`src/rtl/sensor_sampler.sv`:
```
// Duty-cycled sensor sampling controller: windows the sensor enable, captures one
// alert-tagged sample per period and buffers it in a first-word-fall-through FIFO.
module sensor_sampler #(
  parameter int unsigned INTERVAL = 100,
  parameter int unsigned SETTLE   = 2,
  parameter logic [7:0]  THRESH   = 8'd128,
  parameter int unsigned DEPTH    = 4
) (
  input  logic                     clk,
  input  logic                     rst_n,
  input  logic                     run,
  output logic                     sensor_en,
  input  logic [7:0]               sensor_data,
  output logic                     out_valid,
  input  logic                     out_ready,
  output logic [7:0]               out_data,
  output logic                     out_alert,
  output logic [$clog2(DEPTH):0]   fifo_count,
  output logic                     overflow,
  input  logic                     clr_overflow
);

  localparam int unsigned IW = $clog2(INTERVAL + 1);
  localparam int unsigned SW = $clog2(SETTLE + 1);
  localparam int unsigned AW = $clog2(DEPTH);
  localparam int unsigned CW = AW + 1;

  localparam logic [IW-1:0] INT_LAST  = IW'(INTERVAL - 1);
  localparam logic [SW-1:0] SET_LAST  = SW'(SETTLE - 1);
  localparam logic [CW-1:0] DEPTH_C   = CW'(DEPTH);
  localparam logic [CW-1:0] CNT_ONE   = CW'(1);
  localparam logic [CW-1:0] CNT_ZERO  = CW'(0);

  typedef enum logic [1:0] {
    IDLE    = 2'd0,
    WARM    = 2'd1,
    CAPTURE = 2'd2
  } state_t;

  state_t          state_r, state_s;
  logic [IW-1:0]   icnt_r, icnt_s;
  logic [SW-1:0]   scnt_r, scnt_s;
  logic            sen_r, sen_s;
  logic            push_s;

  logic [8:0]      mem_r [DEPTH];
  logic [AW-1:0]   wr_ptr_r, rd_ptr_r;
  logic [CW-1:0]   count_r, count_s;
  logic            valid_r;
  logic [8:0]      head_r, head_s;
  logic            ovf_r;

  logic            full_s, pop_s, wr_en_s, drop_s;
  logic [8:0]      wdata_s;
  logic [AW-1:0]   rd_nxt_s;

  // Sampling FSM state register.
  always_ff @(posedge clk or negedge rst_n) begin
    if (!rst_n) begin
      state_r <= IDLE;
    end else begin
      state_r <= state_s;
    end
  end

  // Window sequencing: interval count, settle count, enable and capture strobe.
  always_comb begin
    state_s = state_r;
    icnt_s  = icnt_r;
    scnt_s  = scnt_r;
    sen_s   = sen_r;
    push_s  = 1'b0;
    case (state_r)
      IDLE: begin
        if (run) begin
          if (icnt_r == INT_LAST) begin
            icnt_s  = {IW{1'b0}};
            scnt_s  = {SW{1'b0}};
            sen_s   = 1'b1;
            state_s = WARM;
          end else begin
            icnt_s = icnt_r + IW'(1);
          end
        end else begin
          icnt_s = {IW{1'b0}};
        end
      end
      WARM: begin
        if (scnt_r == SET_LAST) begin
          scnt_s  = {SW{1'b0}};
          state_s = CAPTURE;
        end else begin
          scnt_s = scnt_r + SW'(1);
        end
      end
      CAPTURE: begin
        // The window always completes even if run has dropped meanwhile.
        push_s  = 1'b1;
        sen_s   = 1'b0;
        icnt_s  = {IW{1'b0}};
        state_s = IDLE;
      end
      default: begin
        icnt_s  = {IW{1'b0}};
        scnt_s  = {SW{1'b0}};
        sen_s   = 1'b0;
        state_s = IDLE;
      end
    endcase
  end

  // Counters and the sensor enable are registered.
  always_ff @(posedge clk or negedge rst_n) begin
    if (!rst_n) begin
      icnt_r <= {IW{1'b0}};
      scnt_r <= {SW{1'b0}};
      sen_r  <= 1'b0;
    end else begin
      icnt_r <= icnt_s;
      scnt_r <= scnt_s;
      sen_r  <= sen_s;
    end
  end

  assign full_s   = (count_r == DEPTH_C);
  assign pop_s    = valid_r & out_ready;
  assign wr_en_s  = push_s & (~full_s | pop_s);
  assign drop_s   = push_s & full_s & ~pop_s;
  assign wdata_s  = {(sensor_data >= THRESH), sensor_data};
  assign rd_nxt_s = rd_ptr_r + AW'(1);

  // Occupancy after this edge's push/pop.
  always_comb begin
    count_s = count_r;
    case ({wr_en_s, pop_s})
      2'b10:   count_s = count_r + CNT_ONE;
      2'b01:   count_s = count_r - CNT_ONE;
      default: count_s = count_r;
    endcase
  end

  // Next head entry; a sample pushed alongside the last pop becomes the head.
  always_comb begin
    head_s = head_r;
    if (pop_s) begin
      if (count_r > CNT_ONE) begin
        head_s = mem_r[rd_nxt_s];
      end else if (wr_en_s) begin
        head_s = wdata_s;
      end else begin
        head_s = head_r;
      end
    end else if ((count_r == CNT_ZERO) && wr_en_s) begin
      head_s = wdata_s;
    end else begin
      head_s = head_r;
    end
  end

  // FIFO storage, pointers, occupancy and registered head.
  always_ff @(posedge clk or negedge rst_n) begin
    if (!rst_n) begin
      for (int i = 0; i < int'(DEPTH); i++) begin
        mem_r[i] <= 9'd0;
      end
      wr_ptr_r <= {AW{1'b0}};
      rd_ptr_r <= {AW{1'b0}};
      count_r  <= {CW{1'b0}};
      valid_r  <= 1'b0;
      head_r   <= 9'd0;
    end else begin
      if (wr_en_s) begin
        mem_r[wr_ptr_r] <= wdata_s;
        wr_ptr_r        <= wr_ptr_r + AW'(1);
      end
      if (pop_s) begin
        rd_ptr_r <= rd_nxt_s;
      end
      count_r <= count_s;
      valid_r <= (count_s != CNT_ZERO);
      head_r  <= head_s;
    end
  end

  // Sticky drop flag; a drop in the same cycle as a clear keeps it set.
  always_ff @(posedge clk or negedge rst_n) begin
    if (!rst_n) begin
      ovf_r <= 1'b0;
    end else if (drop_s) begin
      ovf_r <= 1'b1;
    end else if (clr_overflow) begin
      ovf_r <= 1'b0;
    end else begin
      ovf_r <= ovf_r;
    end
  end

  assign sensor_en  = sen_r;
  assign out_valid  = valid_r;
  assign out_data   = head_r[7:0];
  assign out_alert  = head_r[8];
  assign fifo_count = count_r;
  assign overflow   = ovf_r;

endmodule
```
`config.mk`:
```
export PLATFORM = ihp-sg13g2
export DESIGN_NAME = sensor_sampler
export DESIGN_NICKNAME = d
export VERILOG_FILES = /design/src/rtl/sensor_sampler.sv
export SDC_FILE = /design/constraint.sdc
export NUM_CORES = 1
export LEC_CHECK = 0
export BUFFER_PORTS_ARGS = -buffer_cell sg13g2_buf_2
export CORE_AREA = 22 22 139 154
export DETAILED_ROUTE_END_ITERATION = 7
export DIE_AREA = 0 0 161 176
export PLACE_DENSITY = 0.53
export REMOVE_ABC_BUFFERS = 1
export SYNTH_ARGS = -nofsm -noshare
export SYNTH_HDL_FRONTEND = slang
export SYNTH_SLANG_ARGS = --single-unit
```
`constraint.sdc`:
```
create_clock -name clk -period 0.95 [get_ports clk]
set_input_delay 0.1425 -clock clk [delete_from_list [all_inputs] [get_ports clk]]
set_output_delay 0.1425 -clock clk [all_outputs]
set_load 0.02 [all_outputs]
```
==> flow_summary.toml, run 1 <==
[floorplanning]
start_util = 0.3446
fp.dieArea_um2 = 28340
die_h_um = 176
taps = 0
core_area_um2 = 14990
ios = 28
die_w_um = 161
row_count = 34

[power]
p_int_w = 0.006398
power_switching_share = 0.2080
clkPwrFrac = 0.248
pwr-share-comb = 0.246
finalPower_w = 0.008080
peakVddDrop_v = 0.03075
power_density_nw_per_um2 = 1245
p_leak_nw = 575.8
power_frac_seq = 0.507
switchingPower_w = 0.001681

[routing]
drtIter0Drc = 88
wire_per_inst_um = 27.41
vias_per_cell = 6.121
drt-total-wl_um = 8825
drc = 0
route.vias.total = 1971
wl_metal4_um = 76
wl_metal2_um = 4804
ant_nets = 0
firstDrtPassIters = 4
wl_metal3_um = 3943

[logic_synthesis]
syn_inst = 219
synth-compound-area-share = 0.04632
syn_area_um2 = 5166
yosysWarnings = 1
yosys.area_share.simple = 0.09976
ys_ff_latch = 61
synth_comb_area_leader = "multiplexers"
synthXorXnorAreaFrac = 0.02248
ys.flop_type = "dfrbpq_1"
yosysUniqueCellTypes = 32
muxShareOfSynthArea = 0.2276
yosysSeqAreaShare = 0.5785
postSynthAreaPerCell_um2 = 23.59

[placement]
numPortBuffers = 27
globalplace.congestion = 0.4941
hpwlAfterDp_um = 6377
placed_area_um2 = 5841

[critical_path]
startpoint = "fifo_count[2]"
crit_fanout = 6
reg2reg_from = "fifo_count[2]"
end_kind = "register"
arrival_ns = 1.18
start_kind = "register"
crit_required_ns = 1.16
crit_type = "reg2reg"

[cts]
cts_buffer_depth = 2
cts_tree = "done"
clkLatencyLatePin_ns = 0.33
h-tree-depth = 4
clockRootBuffer = "buf_4"
clkTransAtPathRegs_ns = 0.03
cts.sinks = 61
cts_buffers = 17

[final_layout]
area_delta_synth_final_pct = 25.64
seq_area_um2 = 3003
drive_gt1_frac = 0.3012
multi_input_area_um2 = 2099
nNetsFinal = 334
final_cell_area_um2 = 6490
antenna_cells = 0
n_fill_cell = 880

[timing]
finalSetupViolCount = 8
finalMaxSlewViolations = 0
fmax_mhz = 1030
drv_fanout = 1
worst_pin_slew_ns = 0.1894
fin_skew_ns = 0.002778
rsz0062_at_grt = "true"
setup_slack_ns = -0.02099
post-route-min-period_ns = 0.9710
setup_tns_ns = -0.09864
maxSlewHeadroom = 0.9245
period_share = 1.022
hold_violations = 0

[global_route]
use_metal3 = 0.07384
gr-total-overflow = 0
busiest_layer = "Metal2"
use_metal2 = 0.1100
grt_use_metal4 = 0
grt_pass1_wl_um = 13810
grt_max_degree = 17
grt_usage = 0.04492
grt_pass1_vias = 2134
grt_antenna_before_repair = 0

[worst_hold_path]
hold_path_class = "in2async"

[run_status]
violations = "max-fanout violations, negative setup slack"
status = "finished with violations"

[job]
max_cap_viol_count = 0
[kinds of logic after synthesis]
logic type,Yosys count
AO/OA/AOI/OAI,23
XOR/XNOR,8
buffers and inverters,15
flip-flops,61
multiplexers,56
AND/OR/NAND/NOR,56
[synth_stat cells, types with 2 or more instances]
cell / number / area [um^2]
inv_1: 8 / 43.55
a22oi_1: 6 / 65.09
nand2_2: 2 / 21.77
a21o_1: 4 / 50.80
nand4_1: 3 / 32.66
xnor2_1: 7 / 101.6
o21ai_1: 8 / 72.58
nor3_1: 5 / 45.36
nand2b_1: 3 / 27.22
nor2_1: 12 / 87.09
mux2_1: 48 / 870.9
mux4_1: 8 / 304.8
nand3b_1: 3 / 38.10
buf_2: 3 / 27.22
and2_1: 3 / 27.22
buf_4: 2 / 29.03
and3_1: 2 / 25.40
nand3_1: 4 / 36.29
nand2_1: 10 / 72.58
dfrbpq_1: 61 / 2988
a21oi_1: 4 / 36.29
nor2b_1: 3 / 27.22
[metrics by stage]
stage / hold WS (ns) / worst slack, ns / cells / util
2_1_floorplan: 0.2237 / -0.2085 / 212 / -
3_3_place_gp: 0.2563 / -0.06189 / 291 / 0.3896
3_5_place_dp: 0.2579 / -0.08743 / 291 / 0.3896
4_1_cts: 0.02481 / -0.01288 / 317 / 0.4233
5_1_grt: 0.008509 / -0.08086 / 322 / 0.4329
6_report: 0.02583 / -0.02099 / 322 / 0.4329
[path summary, 6_finish.rpt]
check	depth (start not counted)	slack, ns	end
min in group clk	2	0.04	mem_r[32]
hold reg to reg	1	0.27	state_r[1]
max in group asynchronous	3	0.56	head_r[4]
hold / removal	1	0.03	fifo_count[1]
setup reg to reg	6	-0.02	mem_r[29]
setup / recovery	6	-0.02	mem_r[29]
[registers in the layout (all words and copies together), names as in the netlist, 2 cells and up]
name	cells
head_r	8
fifo_count	3
scnt_r	2
wr_ptr_r	2
icnt_r	7
state_r	2
rd_ptr_r	2
mem_r	32
[metal layers]
layer | part of all wire | up-vias
Metal5 | 0 | -
Metal3 | 0.45 | 13
Metal4 | 0.0086 | 0
Metal1 | - | 1058
Metal2 | 0.54 | 900
[power groups by stage]
| stage | combinational (W) | sequential (W) | clock [W] |
|---|---|---|---|
| 6_report | 0.00199 | 0.00409 | 0.00200 |
| 5_1_grt | 0.00212 | 0.00413 | 0.00216 |
| 4_1_cts | 0.00196 | 0.00408 | 0.00205 |
| 3_5_place_dp | 0.00190 | 0.00409 | 0 |
| 3_3_place_gp | 0.00190 | 0.00409 | 0 |
| 2_1_floorplan | 0.000891 | 0.00432 | 0 |
[worst max-delay path: stages (launching register included)]
cell      delay [ns]
dfrbpq_2        0.19
nor2b_2         0.09
a21oi_2         0.12
buf_1           0.10
nand2_2         0.11
buf_8           0.11
mux2_1          0.13
[placed cells by master (no fill, tap or decap), types with 9 or more instances in the layout]
cell,n
inv_1,11
buf_1,32
mux2_1,48
nand2_1,9
nor2_1,10
dfrbpq_1,53
buf_8,27
buf_2,44
[cell type report]
type / count / area share
Sequential cell: 61 / 0.4627
Multi-Input combinational cell: 143 / 0.3235
Timing Repair Buffer: 90 / 0.1443
Clock buffer: 17 / 0.06039
Inverter: 8 / 0.006710
Clock inverter: 3 / 0.002516
[repair_timing]
action / in CTS / in global routing
pin swaps: 5 / 9
cloned: 0 / 0
gates resized for setup: 9 / 19
endpoints found under the hold margin: 1 / 0
setup buffers: 5 / 5
endpoints found under the setup margin: 40 / 54
hold buffers: 1 / 0
Power figures use the tool's default switching activity.
==> inputs of run 2 (changes only) <==
--- a/config.mk
+++ b/config.mk
@@ -5,11 +5,12 @@
 export SDC_FILE = /design/constraint.sdc
 export NUM_CORES = 1
 export LEC_CHECK = 0
+export ABC_AREA = 1
 export BUFFER_PORTS_ARGS = -buffer_cell sg13g2_buf_2
-export CORE_AREA = 22 22 139 154
+export CORE_AREA = 22 22 142 157
 export DETAILED_ROUTE_END_ITERATION = 7
-export DIE_AREA = 0 0 161 176
-export PLACE_DENSITY = 0.53
+export DIE_AREA = 0 0 164 179
+export PLACE_DENSITY = 0.52
 export REMOVE_ABC_BUFFERS = 1
 export SYNTH_ARGS = -nofsm -noshare
 export SYNTH_HDL_FRONTEND = slang
==> run 2 against run 1 <==
  * Clock power hardly changed
  * The run still ends with max-fanout violations, negative setup slack unresolved
  * Fmax is 2.9% lower
  * Routed wire length increased by 18%
  * Utilization up 0.24 points
  * Area after synthesis up 4.3%
  * Die area increased by 3.6%
==> flow_summary.toml, run 2 <==
[global_route]
grt_usage = 0.05001
grt_max_degree = 17
grt_antenna_before_repair = 0
gr-total-overflow = 0
grt_pass1_vias = 2685
grt_pass1_wl_um = 16240

[critical_path]
critPathBufInv = 2
crit_required_ns = 1.16
arrival_ns = 1.21
start_kind = "register"
crit_type = "reg2reg"
end_kind = "register"
max_stage_delay_ns = 0.19
critPathTopFamily = "simple AND/OR/NAND/NOR gates"
cp_cell_sequence = "nand2_2, buf_1, a21oi_2, buf_8, nand3_1, nor2_2, nor2_2, nand2_1, nand2_1"
critPathSlowestCell = "dfrbpq_2"
crit_fanout = 8

[routing]
firstDrtPassIters = 4
vias_per_cell = 5.590
ant_nets = 0
drt-total-wl_um = 10380
drtIter0Drc = 118
wire_per_inst_um = 22.77
drc = 0
route.vias.total = 2549

[logic_synthesis]
synth_area_leader_cell = "dfrbpq_1"
synth_area_leaders = "dfrbpq_1 55%, nand2_1 9.4%, nor2_1 7.7%"
synth_top_area_share = 0.5550
postSynthAreaPerCell_um2 = 15.70
syn_inst = 343
yosys-top-cells-count = "70 x nand2_1, 61 x dfrbpq_1, 57 x nor2_1, 29 x inv_1"
yosysSeqAreaShare = 0.5550
ys_ff_latch = 61
syn_area_um2 = 5385
yosysWarnings = 1
synth.most_common_cell = "nand2_1"
ys.flop_type = "dfrbpq_1"
yosysUniqueCellTypes = 23

[final_layout]
area_delta_synth_final_pct = 27.83
final_common_cell = "nand2_1"
final_cell_mix = "66 x nand2_1, 56 x dfrbpq_1, 47 x buf_1, 38 x buf_2, 36 x nor2_1"
largestRegisters = "mem_r x32, head_r x8, icnt_r x7"
nNetsFinal = 468
n_fill_cell = 1011
drive_gt1_frac = 0.2982
multi_input_area_um2 = 2244
top_register = "mem_r"
seq_area_um2 = 2997
largest_reg_flops = 32
antenna_cells = 0

[worst_hold_path]
hold_path_class = "in2reg"

[timing]
finalSetupViolCount = 18
hold_violations = 0
setup_tns_ns = -0.3098
post-route-min-period_ns = 0.9999
finalMaxSlewViolations = 0
worst_pin_slew_ns = 0.2245
drv_fanout = 1
fmax_mhz = 1000
fin_skew_ns = 0.007845
maxSlewHeadroom = 0.9105
rsz0062_at_grt = "true"
setup_slack_ns = -0.04993
period_share = 1.053

[placement]
hpwlAfterDp_um = 7716
place_ws_ns = -0.1301
globalplace.congestion = 0.4808
numPortBuffers = 27

[floorplanning]
ios = 28
start_util = 0.3406
row_count = 35
core_area_um2 = 15810
die_w_um = 164
taps = 0
fp.dieArea_um2 = 29360
die_h_um = 179

[cts]
clkLatencyLatePin_ns = 0.33
cts_buffer_depth = 2
clkTransAtPathRegs_ns = 0.03
cts.sinks = 61
cts_buffers = 17
clockRootBuffer = "buf_4"
cts_tree = "done"
h-tree-depth = 4

[run_status]
violations = "max-fanout violations, negative setup slack"
status = "finished with violations"

[power]
peakVddDrop_v = 0.02057
power_density_nw_per_um2 = 1160
p_leak_nw = 589.5

[job]
max_cap_viol_count = 0
[run 2: changes by cell type after synthesis, sizes merged, moves of 4 or more]
cell   before  now
nand2      12   76
nor2       13   62
mux2       48    0
inv         8   30
nand3       4   26
o21ai       8   26
a21oi       5   20
mux4        8    0
a21o        4    0
[run 2: worst register-to-register path, stage by stage, from the launching register on]
cell and delay, ns:
dfrbpq_2 0.19, nand2_2 0.06, buf_1 0.08, a21oi_2 0.13, buf_8 0.12, nand3_1 0.09, nor2_2 0.08, nor2_2 0.05
nand2_1 0.04, nand2_1 0.05
[run 2: where the power goes]
| group | internal [W] | switching [W] |
|---|---|---|
| Sequential | 0.00395 | 0.000141 |
| Combinational | 0.000817 | 0.00106 |
| Clock | 0.00127 | 0.000745 |
[run 2: kinds of logic after synthesis]
family	synth area share
AO/OA/AOI/OAI	0.09867
flip-flops	0.5550
buffers and inverters	0.05762
XOR/XNOR	0.01887
AND/OR/NAND/NOR	0.2699
[run 2: layout make-up]
| cell class | count | share of cell area |
|---|---|---|
| repair buffers | 103 | 0.1547 |
| multi-input cells | 242 | 0.3260 |
| clock buffers | 17 | 0.05693 |
| clock inverters | 3 | 0.002372 |
| inverters | 30 | 0.02451 |
| flip-flops and latches | 61 | 0.4354 |
[run 2: per-stage QoR]
stage	cell area (um^2)	power (W)	instances	hold WS, ns	utilization
2_1_floorplan	5240	0.004958	333	0.2395	-
3_3_place_gp	6102	0.005819	421	0.2588	0.3859
3_5_place_dp	6102	0.005835	421	0.2581	0.3859
4_1_cts	6693	0.007928	450	0.006429	0.4233
5_1_grt	6884	0.008371	456	0.009603	0.4353
6_report	6884	0.007988	456	0.02063	0.4353
[run 2: metal layers]
| layer | vias up | wire (um) | track usage |
|---|---|---|---|
| Metal1 | 1387 | - | - |
| Metal5 | - | 0 | 0 |
| Metal4 | 0 | 154 | 0 |
| Metal2 | 1139 | 5907 | 0.1315 |
| Metal3 | 23 | 4321 | 0.07529 |
[run 2: repair_timing]
action                                  in CTS  in global routing
hold buffers                                 0                  0
endpoints found under the setup margin      44                 50
setup buffers                                9                  6
gates resized for setup                     21                 34
pin swaps                                    6                 16
[run 2: path summary, 6_finish.rpt]
kind / from / endpoint / slack [ns] / cells past startpoint
min: clr_overflow / overflow / 0.02 / 3
max reg2reg: out_valid / head_r[1] / -0.05 / 9
max in group asynchronous: rst_n / head_r[1] / 0.58 / 2
max: out_valid / head_r[1] / -0.05 / 9
min in group asynchronous: rst_n / out_valid / 0.08 / 1
min reg2reg: scnt_r[1] / state_r[1] / 0.27 / 1
==> inputs of run 3 (changes only) <==
==> constraint.sdc (replaced) <==
create_clock -name clk -period 0.95 [get_ports clk]
set_input_delay 0.1425 -clock clk [delete_from_list [all_inputs] [get_ports clk]]
set_output_delay 0.1425 -clock clk [all_outputs]
set_load 0.05 [all_outputs]
==> run 3 against run 2 <==
  * Sequential share of layout area is 0.32 points lower
  * Flip-flop and latch count did not move
  * Largest power group unchanged
  * The run still ends with max-fanout violations, negative setup slack unresolved
  * Design area is 0.74% higher
  * Worst setup slack got worse by 0.00073 ns
==> flow_summary.toml, run 3 (synthesized netlist as in run 2, its figures left out) <==
[global_route]
grt_usage = 0.05001
grt_max_degree = 17
grt_pass1_wl_um = 16240
grt_antenna_before_repair = 0
grt_pass1_vias = 2685
gr-total-overflow = 0

[floorplanning]
fp.dieArea_um2 = 29360
taps = 0
core_area_um2 = 15810
die_w_um = 164
row_count = 35
start_util = 0.3406
ios = 28
die_h_um = 179

[placement]
placed_area_um2 = 6102
numPortBuffers = 27
hpwlAfterDp_um = 7716
globalplace.congestion = 0.4808

[timing]
maxSlewHeadroom = 0.9105
finalSetupViolCount = 18
post-route-min-period_ns = 1.001
fin_skew_ns = 0.007122
setup_tns_ns = -0.3166
period_share = 1.053
drv_fanout = 1
hold_violations = 0
fmax_mhz = 999.3
rsz0062_at_grt = "true"
setup_slack_ns = -0.05066
finalMaxSlewViolations = 0
worst_pin_slew_ns = 0.2245

[critical_path]
end_kind = "register"
start_kind = "register"
critPathBufInv = 2
cp_cell_sequence = "nand2_2, buf_1, a21oi_2, buf_8, nand3_1, nor2_2, nor2_2, nand2_1, nand2_1"
critPathSlowestCell = "dfrbpq_2"
critPathTopFamily = "simple AND/OR/NAND/NOR gates"
crit_type = "reg2reg"
crit_required_ns = 1.16
r2r_slack_ns = -0.05
max_stage_delay_ns = 0.19
crit_fanout = 8
arrival_ns = 1.21

[routing]
wire_per_inst_um = 22.80
drtIter0Drc = 123
route.vias.total = 2552
drc = 0
firstDrtPassIters = 4
drt-total-wl_um = 10370
ant_nets = 0
vias_per_cell = 5.609

[run_status]
status = "finished with violations"
violations = "max-fanout violations, negative setup slack"

[worst_hold_path]
hold_path_class = "in2reg"

[final_layout]
antenna_cells = 0
nNetsFinal = 467
final_cell_area_um2 = 6935
area_delta_synth_final_pct = 28.77
top_register = "mem_r"
n_fill_cell = 1006
final_common_cell = "nand2_1"
largest_reg_flops = 32
largestRegisters = "mem_r x32, head_r x8, icnt_r x7"
final_cell_mix = "66 x nand2_1, 56 x dfrbpq_1, 46 x buf_1, 36 x nor2_1, 34 x buf_2"
drive_gt1_frac = 0.2989

[cts]
cts_hold_buffers = 0
clkLatencyLatePin_ns = 0.33
cts.sinks = 61
clkTransAtPathRegs_ns = 0.03
cts_tree = "done"
h-tree-depth = 4
cts_buffer_depth = 2
clockRootBuffer = "buf_4"
cts_buffers = 17

[power]
peakVddDrop_v = 0.02058
power_density_nw_per_um2 = 1207
p_leak_nw = 588.6

[job]
max_cap_viol_count = 0
## run 3: cell count changes in the layout (fill, tap and decap cells not counted), sizes merged
cell | before | now
buf | 120 | 119
## run 3: metal layers
layer   GRT usage  wire (um)  vias to the layer above
Metal3    0.07529       4311                       25
Metal1          -          -                     1385
Metal4          0        157                        3
Metal2     0.1315       5893                     1139
Metal5          0         10                        -
## run 3: where the power goes
| group | internal (W) | switching [W] |
|---|---|---|
| registers | 0.00395 | 0.000141 |
| logic | 0.000916 | 0.00134 |
| clock network | 0.00127 | 0.000745 |
| total | 0.00614 | 0.00223 |
## run 3: final cells by class
class                           count  area [um^2]  share of cell area
Sequential cell                    61         2997              0.4322
Multi-Input combinational cell    242         2244              0.3237
Timing Repair Buffer              102         1116              0.1609
Clock buffer                       17        391.9             0.05651
Inverter                           30        168.7             0.02433
Clock inverter                      3        16.33            0.002355
## run 3: metrics by stage
step           hold WS, ns  utilization  setup WS, ns  std cells  power, W
6_report           0.01980       0.4386      -0.05066        455  0.008368
5_1_grt           0.009603       0.4386       -0.1235        455  0.008750
4_1_cts           0.006429       0.4240      -0.06207        450  0.008219
3_5_place_dp        0.2581       0.3859       -0.1301        421  0.006106
3_3_place_gp        0.2588       0.3859      -0.08607        421  0.006091
2_1_floorplan       0.2395            -       -0.3403        333  0.005224
## run 3: worst reg2reg max path: cells and delay by family (launching register included)
family                 cells  stage delay (ns)
AO/OA/AOI/OAI              1             0.13
AND/OR/NAND/NOR            6             0.37
flip-flops                 1             0.19
buffers and inverters      2             0.20
## run 3: worst paths after layout
kind                         startpoint    endpoint  cells after the start
setup / recovery              out_valid   head_r[1]                      9
setup reg to reg              out_valid   head_r[1]                      9
max in group asynchronous         rst_n   head_r[1]                      2
hold reg to reg               scnt_r[1]  state_r[1]                      1
hold / removal             clr_overflow    overflow                      3
min in group asynchronous         rst_n   out_valid                      1
## run 3: timing repair
action                     4_1_cts  5_1_grt
setup endpoints to repair       44       53
pin swaps                        6       16
hold endpoints to repair         0        0
gates resized for setup         23       40
setup buffers                    9        6
